[config.mk]
export PLATFORM = asap7
export DESIGN_NAME = ddr2_v10_1_sequencer_avl_master
export DESIGN_NICKNAME = d
export VERILOG_FILES = /design/src/rtl/ddr2_v10_1_sequencer_avl_master.sv
export SDC_FILE = /design/constraint.sdc
export NUM_CORES = 1
export LEC_CHECK = 0
export ABC_AREA = 1
export BUFFER_PORTS_ARGS = -buffer_cell BUFx3_ASAP7_75t_R
export CORE_MARGIN = 0.75
export CORE_UTILIZATION = 53
export CORNER = BC
export CTS_CLUSTER_DIAMETER = 5
export DETAILED_ROUTE_END_ITERATION = 8
export GPL_ROUTABILITY_DRIVEN = 1
export MAX_ROUTING_LAYER = M5
export PLACE_DENSITY = 0.84
export SYNTH_ARGS = -nofsm -noshare
export SYNTH_HDL_FRONTEND = slang
export SYNTH_SLANG_ARGS = --single-unit
[constraint.sdc]
# times in ps, capacitances in fF
create_clock -name avl_clk -period 280 [get_ports avl_clk]
set_input_delay 84 -clock avl_clk [delete_from_list [all_inputs] [get_ports avl_clk]]
set_output_delay 84 -clock avl_clk [all_outputs]
set_load 5 [all_outputs]
[src/rtl/ddr2_v10_1_sequencer_avl_master.sv]
// Avalon-MM master for the sequencer: drains a small command FIFO one transfer at a
// time, forces an idle bus cycle between transfers and aborts transfers that stall.
//
// state | meaning
// IDLE  | no transfer in flight, waiting for a queued command
// ISSUE | request asserted and held, waiting for waitrequest low or the watchdog
// GAP   | request lines low for one cycle so the slave can return to idle
module ddr2_v10_1_sequencer_avl_master #(
    parameter int AVL_DATA_WIDTH = 32,
    parameter int AVL_ADDR_WIDTH = 16,
    parameter int CMD_FIFO_DEPTH = 4,
    parameter int TIMEOUT_CYCLES = 1024
) (
    input  logic                      avl_clk,
    input  logic                      avl_reset,
    input  logic                      cmd_valid,
    output logic                      cmd_ready,
    input  logic                      cmd_write,
    input  logic [AVL_ADDR_WIDTH-1:0] cmd_address,
    input  logic [AVL_DATA_WIDTH-1:0] cmd_writedata,
    output logic [AVL_ADDR_WIDTH-1:0] avl_address,
    output logic                      avl_write,
    output logic [AVL_DATA_WIDTH-1:0] avl_writedata,
    output logic                      avl_read,
    input  logic [AVL_DATA_WIDTH-1:0] avl_readdata,
    input  logic                      avl_waitrequest,
    output logic                      rsp_valid,
    output logic                      rsp_write,
    output logic [AVL_DATA_WIDTH-1:0] rsp_readdata,
    output logic                      rsp_timeout,
    output logic                      busy
);
    localparam int PW  = $clog2(CMD_FIFO_DEPTH);
    localparam int WDW = $clog2(TIMEOUT_CYCLES) + 1;
    localparam int EW  = 1 + AVL_ADDR_WIDTH + AVL_DATA_WIDTH;
    localparam logic [WDW-1:0] WD_LAST = WDW'(TIMEOUT_CYCLES - 1);
    localparam logic [WDW-1:0] WD_MAX  = '1;

    typedef enum logic [1:0] {IDLE, ISSUE, GAP} state_t;

    state_t                    state_q;
    logic [PW:0]               wptr_q, rptr_q, wptr_d, rptr_d;
    logic [EW-1:0]             mem_q [CMD_FIFO_DEPTH];
    logic [EW-1:0]             head;
    logic                      empty, full, push, pop, busy_d;
    logic [WDW-1:0]            wd_q;
    logic [AVL_ADDR_WIDTH-1:0] avl_address_q;
    logic [AVL_DATA_WIDTH-1:0] avl_writedata_q, rsp_readdata_q;
    logic                      avl_write_q, avl_read_q;
    logic                      rsp_valid_q, rsp_write_q, rsp_timeout_q, busy_q;

    assign empty  = (wptr_q == rptr_q);
    assign full   = (wptr_q[PW-1:0] == rptr_q[PW-1:0]) && (wptr_q[PW] != rptr_q[PW]);
    assign push   = cmd_valid && !full;
    assign pop    = ((state_q == IDLE) || (state_q == GAP)) && !empty;
    assign wptr_d = wptr_q + {{PW{1'b0}}, push};
    assign rptr_d = rptr_q + {{PW{1'b0}}, pop};
    assign head   = mem_q[rptr_q[PW-1:0]];
    // busy tracks the state after this edge so it rises the cycle after an accept
    assign busy_d = (wptr_d != rptr_d) || (state_q == ISSUE) || pop;

    always_ff @(posedge avl_clk) begin
        if (push) begin
            mem_q[wptr_q[PW-1:0]] <= {cmd_write, cmd_address, cmd_writedata};
        end
    end

    always_ff @(posedge avl_clk or posedge avl_reset) begin
        if (avl_reset) begin
            wptr_q <= '0;
            rptr_q <= '0;
        end else begin
            wptr_q <= wptr_d;
            rptr_q <= rptr_d;
        end
    end

    always_ff @(posedge avl_clk or posedge avl_reset) begin
        if (avl_reset) begin
            state_q         <= IDLE;
            wd_q            <= '0;
            avl_address_q   <= '0;
            avl_writedata_q <= '0;
            avl_write_q     <= 1'b0;
            avl_read_q      <= 1'b0;
            rsp_valid_q     <= 1'b0;
            rsp_write_q     <= 1'b0;
            rsp_readdata_q  <= '0;
            rsp_timeout_q   <= 1'b0;
            busy_q          <= 1'b0;
        end else begin
            rsp_valid_q   <= 1'b0;
            rsp_timeout_q <= 1'b0;
            busy_q        <= busy_d;
            case (state_q)
                IDLE, GAP: begin
                    if (pop) begin
                        avl_write_q     <= head[EW-1];
                        avl_read_q      <= !head[EW-1];
                        avl_address_q   <= head[EW-2 -: AVL_ADDR_WIDTH];
                        avl_writedata_q <= head[AVL_DATA_WIDTH-1:0];
                        wd_q            <= '0;
                        state_q         <= ISSUE;
                    end else begin
                        state_q <= IDLE;
                    end
                end
                ISSUE: begin
                    // completion wins over the watchdog on the same edge
                    if (!avl_waitrequest || (wd_q == WD_LAST)) begin
                        avl_write_q    <= 1'b0;
                        avl_read_q     <= 1'b0;
                        rsp_valid_q    <= 1'b1;
                        rsp_write_q    <= avl_write_q;
                        rsp_timeout_q  <= avl_waitrequest;
                        rsp_readdata_q <= (avl_read_q && !avl_waitrequest) ? avl_readdata : '0;
                        state_q        <= GAP;
                    end else if (wd_q != WD_MAX) begin
                        wd_q <= wd_q + 1'b1;
                    end
                end
                default: state_q <= IDLE;
            endcase
        end
    end

    assign cmd_ready     = !full;
    assign avl_address   = avl_address_q;
    assign avl_writedata = avl_writedata_q;
    assign avl_write     = avl_write_q;
    assign avl_read      = avl_read_q;
    assign rsp_valid     = rsp_valid_q;
    assign rsp_write     = rsp_write_q;
    assign rsp_readdata  = rsp_readdata_q;
    assign rsp_timeout   = rsp_timeout_q;
    assign busy          = busy_q;

endmodule
==> summary.md, run 1 <==
| Metric | Value |
|---|---|
| Status | complete, no violations |
| Hold endpoint | mem_q[3][18] |
| First-pass GRT wire length | 6180 um |
| Critical R2R Capture | busy |
| Share of layout cells above drive strength 1 | 24.2% |
| PwrDens | 41,800 nW/um^2 |
| Yosys warns | 1 |
| Number of global-route vias before repair | ~12,000 |
| 1st-pass router iterations | 5 |
| Final period util | 96.5% |
| Synth cell types | 30 |
| Worst slew margin | 56.5% |
| Final Hold Fails | 0 |
| RSZ-0062 raised after global routing | false |
| # clock sinks | 301 |
| Async SR Flop Fraction | a little over a third |
| Hold Crit Class | input pin to register |
| DP HPWL | 2520 um |
| Root Buffer Master | BUFx4 |
| Worst skew pair latency | 71 ps |
| Worst path arrival time | 186 ps |
| Area Growth Syn to Fin | 14.9% |
| GP Congestion | around 0.6 |
| Total GRT Usage | 13.9% |
| Ports | 172 |
| Placeable Area | 372 um^2 |
| ANT cells | 0 |
| CTS clk-pin slew, worst paths | 12 ps |
| CP Max Fanout | 3 |
| Commonest non-fill, non-tap cell in the layout | AO21x1 |
| Vias | 13,300 |
| Cell breakdown of the critical path | XOR2x1 > NOR2x2 > NAND2x2 > BUFx3 |
| 1st-iter DRT viols | 382 |
| Largest net degree at the start of global routing | 55 |
| Placed instance area | between 200 and 250 um^2 |
| Slowest-stage cell, CP | DFFASRHQNx1 |
| IO Port Bufs | around 170 |
| Mapped Area | 199 um^2 |
| Setup CP Type | register to output pin |
| Top_reg_cell synth | DFFHQNx1 |
| Number of routed nets with antenna violations | 0 |
| Hold_sp | cmd_writedata[18] |
| FP Rows | 71 |
| CP top delay family | flip-flops |
| Final setup viols | 0 |
| Post-DR wirelength/cell | 2.02 um |
| Synth Register Bits | about 300 |
| Post-route minimum period | 270 ps |
| Die area | 437 um^2 |
| Width of the die | 20.9 um |
| CTS tree | built |
| DRC Markers | 0 |
| Max Fclk | approximately 3700 MHz |
| Fillers | 1,864 |
| Commonest non-fill, non-tap cells in the layout | AO21x1, NAND2x1, BUFx3 |
| Peak supply drop | approximately 0.017 V |
| Total Wirelength | 3840 um |
| Hold Crit Depth | 2 |
| Crit path required time | 196 ps |
| Buf/Inv on CP | 1 |
| Leakage | 127 nW |
| Max Cap Viol | 0 |
| Setup TNS Final | 0 ps |
| Maximum clock insertion buffer count | 3 |
| Final Skew | between 4 and 5 ps |
| Worst reg-to-reg path cell count | 9 |
| Initial Util | 53.7% |
| Post-Layout Inst Area | 229 um^2 |
| Reg-to-reg slack, setup | roughly 13 ps |
| Slowest stage delay, CP | a little under 50 ps |
| Worst slew pin tran | 139 ps |
| Critical R2R Launch | rptr_q[0] |
| Seq/Total Area, Yosys | 48.6% |
| Critical Path Sink Type | output pin |
| Fin. max-slew vios | 0 |
| Mapped Cells | 1,479 |
| Vias per cell | approximately 7.0 |
| Hold buffers post-CTS | 0 |
| Grt total ovfl | 0 |
| Total CTS buffers | 37 |
| Die H | between 20 and 25 um |
| CP startpoint kind | register |
| Avg Inst Size Synth | 0.135 um^2 |
| Layout Nets | 1,815 |
| Level count of the clock H-tree | 2 |
| Power after layout | around 9.6 mW |
registers in the layout (all words and copies together), names as in the netlist:
register,cells
avl_write,1
avl_read,1
rsp_readdata,32
rptr_q,3
state_q,2
avl_address,16
wd_q,11
wptr_q,3
busy,1
rsp_valid,1
rsp_timeout,1
mem_q,196
rsp_write,1
avl_writedata,32
cell usage after synthesis (3+ instances only):
master	instances	share of area, %
AO32x1	48	2.8
INVx2	3	0.088
BUFx6f	5	0.37
AOI21x1	5	0.29
NOR2x1	156	6.8
DFFASRHQNx1	105	20
AO21x1	236	10
OAI21x1	4	0.23
AND4x1	33	1.7
DFFHQNx1	196	29
NOR2x2	6	0.44
BUFx2	77	2.8
XOR2x2	9	0.72
NAND2x1	218	9.6
BUFx4f	4	0.23
NAND3x1	12	0.96
OA21x2	101	5.2
INVx1	158	3.5
NAND2x2	16	1.2
AND3x1	56	2.5
BUFx3	19	0.83
logic make-up after synthesis:
group / Yosys count / share of synthesized area, %
AND/OR/NAND/NOR: 499 / 23.2
AO/OA/AOI/OAI: 396 / 19.0
flip-flops: 301 / 48.6
buffers and inverters: 269 / 8.11
XOR/XNOR: 13 / 1.07
other: 1 / 0.0219
where the power goes:
| part | internal (mW) | total (mW) | switching, mW |
|---|---|---|---|
| Combinational | 2.17 | 4.69 | 2.51 |
| Clock | 0.855 | 1.44 | 0.589 |
| Sequential | 2.92 | 3.45 | 0.523 |
repair_timing:
item                       CTS  global route
resized for setup            0             1
setup buffers                5             2
hold endpoints to repair     0             0
setup endpoints to repair    1             1
pin swaps                    0             2
metal layers:
layer	global-route usage (%)	up-vias	wire [um]
M5	2.13	0	104
M7	-	-	0
M6	-	0	0
M1	-	5211	-
M3	21.7	781	1870
M2	25.7	7181	1450
M4	2.72	129	414
worst max path at each step:
| stage | startpoint | end | slack, ps | depth (start not counted) |
|---|---|---|---|---|
| floorplan | avl_reset | avl_address[0] | 3 | 1 |
| global placement | rptr_q[0] | busy | 14 | 8 |
| detailed placement | rptr_q[0] | busy | 14 | 8 |
| CTS | rptr_q[1] | cmd_ready | 4 | 4 |
| global route | rptr_q[0] | busy | 1 | 9 |
| finish | rptr_q[1] | cmd_ready | 10 | 4 |
worst register-to-register path, delay by kind of cell (launching register included):
family | cells | stage delay, ps
DFF | 1 | 48
and+or+nand+nor | 4 | 57
xor gates and xnor gates | 1 | 30
buffers and inverters | 4 | 118
layout make-up:
class | instances | area (um^2) | area share (%)
timing repair buffer | 215 | 20.1 | 8.77
sequential | 301 | 97.0 | 42.3
clock inverter | 4 | 0.350 | 0.153
multi-input combinational | 908 | 86.3 | 37.7
tap | 142 | 4.14 | 1.81
tie | 105 | 4.59 | 2.00
clock buffer | 62 | 9.48 | 4.14
inverter | 162 | 7.22 | 3.15
per-stage QoR:
step	utilization, %	setup slack [ps]	instances	hold slack [ps]
floorplan	-	2.71	1583	43.9
global placement	58.8	14.5	1826	44.8
detailed placement	58.8	13.6	1826	44.8
CTS	61.6	4.26	1897	24.8
global route	61.7	1.15	1899	22.5
finish	61.7	9.84	1899	28.1
No activity file was read; power rests on OpenSTA's default activity.
==> run 2, diff against run 1 <==
PLACE_DENSITY = 0.75   (was 0.84)
==> run 2 against run 1 <==
  * Fmax shrank 1.8%
  * Clock power grew 12%
  * Via count is 0.23% higher
  * Non-clock buffer count decreased by 1
  * Design area grew 0.45%
  * Largest power group unchanged
  * Critical endpoint is now avl_writedata[23]
  * Worst hold slack worse by 6.4 ps
  * Critical path depth grew 3
  * Global-route usage decreased by 0.13 points
  * Highest routed layer unchanged
  * Flip-flop and latch count did not move
==> summary.md, run 2 (synthesis results as in run 1) <==
| Metric | Value |
|---|---|
| Status | complete, no violations |
| DRC Markers | 0 (unchanged) |
| Number of routed nets with antenna violations | 0 (unchanged) |
| Critical R2R Launch | rptr_q[0] |
| Post-DR wirelength/cell | 2.01 um (-0.70%) |
| Final Skew | 4.96 ps (-0.000750 ps) |
| Largest net degree at the start of global routing | 52 (-5.5%) |
| Die area | 437 um^2 (unchanged) |
| Die H | 20.9 um (unchanged) |
| Fillers | 2,002 (+7.4%) |
| Leakage | 128 nW (+0.85%) |
| Worst hold slack | 21.7 ps (-6.39 ps) |
| Hold Crit Class | input pin to async pin |
| Share of layout cells above drive strength 1 | 24.5% (+0.36 points) |
| Level count of the clock H-tree | 2 (unchanged) |
| Commonest non-fill, non-tap cell in the layout | AO21x1 |
| Finished Layout Cells | 1,906 (+0.37%) |
| Placeable Area | 372 um^2 (unchanged) |
| Post-Place Cells | 1,826 (unchanged) |
| Width of the die | 20.9 um (unchanged) |
| PwrDens | 42,200 nW/um^2 (+1.0%) |
| Gate power share | 47.9% (-1.0 points) |
| Worst slew margin | 57.6% (+1.1 points) |
| Final period util | 98.2% (+1.8 points) |
| IO Port Bufs | 171 (unchanged) |
| Reg-to-reg slack, setup | 5 ps (-8 ps) |
| Max Cap Viol | 0 (unchanged) |
| 1st-iter DRT viols | 261 (-32%) |
| Setup TNS Final | 0 ps (unchanged) |
| Root Buffer Master | BUFx4 |
| # clock sinks | 301 (unchanged) |
| Vias | 13,300 (+0.23%) |
| Power after layout | 9.72 mW (+1.5%) |
| Initial Util | 53.7% (unchanged) |
| Worst skew pair latency | 72 ps (+2 ps) |
| CTS clk-pin slew, worst paths | 12 ps (about the same) |
| Total GRT Usage | 13.8% (-0.13 points) |
| Final setup viols | 0 (unchanged) |
| First-pass GRT wire length | 6110 um (-1.1%) |
| Peak supply drop | 0.0134 V (-19%) |
| Share of power burned in registers | 35.5% (-0.5 points) |
| Crit path required time | 345 ps (+149 ps) |
| Max reg flops | 196 (unchanged) |
| Fin. max-slew vios | 0 (unchanged) |
| CP Max Fanout | 47 (+44) |
| Post-route minimum period | 275 ps (+4.94 ps) |
| Net switching power | 3.65 mW (+0.60%) |
| Layout Nets | 1,817 (+0.11%) |
| Ports | 172 (unchanged) |
| Critical Path Sink Type | register |
| 1st-pass router iterations | 4 (-1) |
| CTS tree | built |
| Grt total ovfl | 0 (unchanged) |
| Max Fclk | 3640 MHz (-1.8%) |
| RSZ-0062 raised after global routing | true |
| Final Hold Fails | 0 (unchanged) |
| CP startpoint kind | register |
| Area Growth Syn to Fin | 15.4% |
| Int Pwr | 6.07 mW (+2.0%) |
| Total Wirelength | 3820 um (-0.34%) |
| Total CTS buffers | 40 (+8.1%) |
| DP HPWL | 2440 um (-2.9%) |
| FP Rows | 71 (unchanged) |
| ANT cells | 0 (unchanged) |
| GP Congestion | 0.593 (-1.1%) |
| Net Sw Frac | 37.5% (-0.33 points) |
| Worst slew pin tran | 136 ps (-3.47 ps) |
| Worst path arrival time | 340 ps (+154 ps) |
| Vias per cell | 7.00 (-0.14%) |
| Commonest non-fill, non-tap cells in the layout | AO21x1, NAND2x1, BUFx3 |
| Setup CP Type | register to register |
| Number of global-route vias before repair | 12,300 (-1.3%) |
| Maximum clock insertion buffer count | 3 (unchanged) |
| Clk pwr share | 16.6% (+1.5 points) |
| Critical Path Start | rptr_q[0] |
[run 2: cell count changes in the layout (fill, tap and decap cells not counted), sizes merged]
cell / previous run / this run
BUF: 277 / 278
INV: 166 / 172
[run 2: cell type report]
cell class / instances / area [um^2] / share of cell area (%)
Timing Repair Buffer: 214 / 19.5 / 8.49
Clock buffer: 64 / 10.6 / 4.59
Multi-Input combinational cell: 908 / 86.3 / 37.5
Clock inverter: 10 / 0.831 / 0.361
Sequential cell: 301 / 97.0 / 42.1
Tie cell: 105 / 4.59 / 2.00
Tap cell: 142 / 4.14 / 1.80
Inverter: 162 / 7.23 / 3.14
[run 2: critical path, stage by stage (launching register included)]
cell         delay, ps
DFFASRHQNx1         47
BUFx3               19
BUFx3               42
INVx3               29
BUFx6f              28
OA21x2              32
AO32x1              24
AO21x1              16
[run 2: path summary, 6_finish.rpt]
check,end,depth (start not counted)
min in group avl_clk,mem_q[1][19],2
min reg2reg,mem_q[0][5],2
max reg2reg,avl_writedata[23],7
max in group asynchronous,avl_writedata[20],3
max,avl_writedata[23],7
min,avl_write,2
[run 2: power groups by stage]
stage / clock network [mW] / logic [mW] / registers [mW]
final: 1.62 / 4.65 / 3.45
after floorplan: 0 / 4.01 / 3.44
after detailed placement: 0 / 4.58 / 3.50
after global placement: 0 / 4.54 / 3.50
after global routing: 1.68 / 4.86 / 3.49
after CTS: 1.63 / 4.62 / 3.45
[run 2: what timing repair did]
item	in CTS	in global routing
pin swaps	0	4
hold buffers	0	0
resized for setup	0	4
endpoints found under the setup margin	1	2
setup buffers	4	2
[run 2: stage by stage]
step	util, %	setup slack [ps]	cell area, um^2
floorplan	-	2.71	204
global placement	58.7	12.6	218
detailed placement	58.7	12.5	218
CTS	61.9	1.10	230
global route	61.9	-1.18	230
finish	61.9	4.90	230
[run 2: per-layer routing]
metal	wire [um]	vias up	global-route usage, %	part of all wire, %
M2	1550	7196	26.5	40
M4	400	134	2.70	10
M6	0	0	-	0
M7	0	-	-	0
M1	-	5220	-	-
M3	1760	783	20.5	46
M5	114	0	2.24	3.0
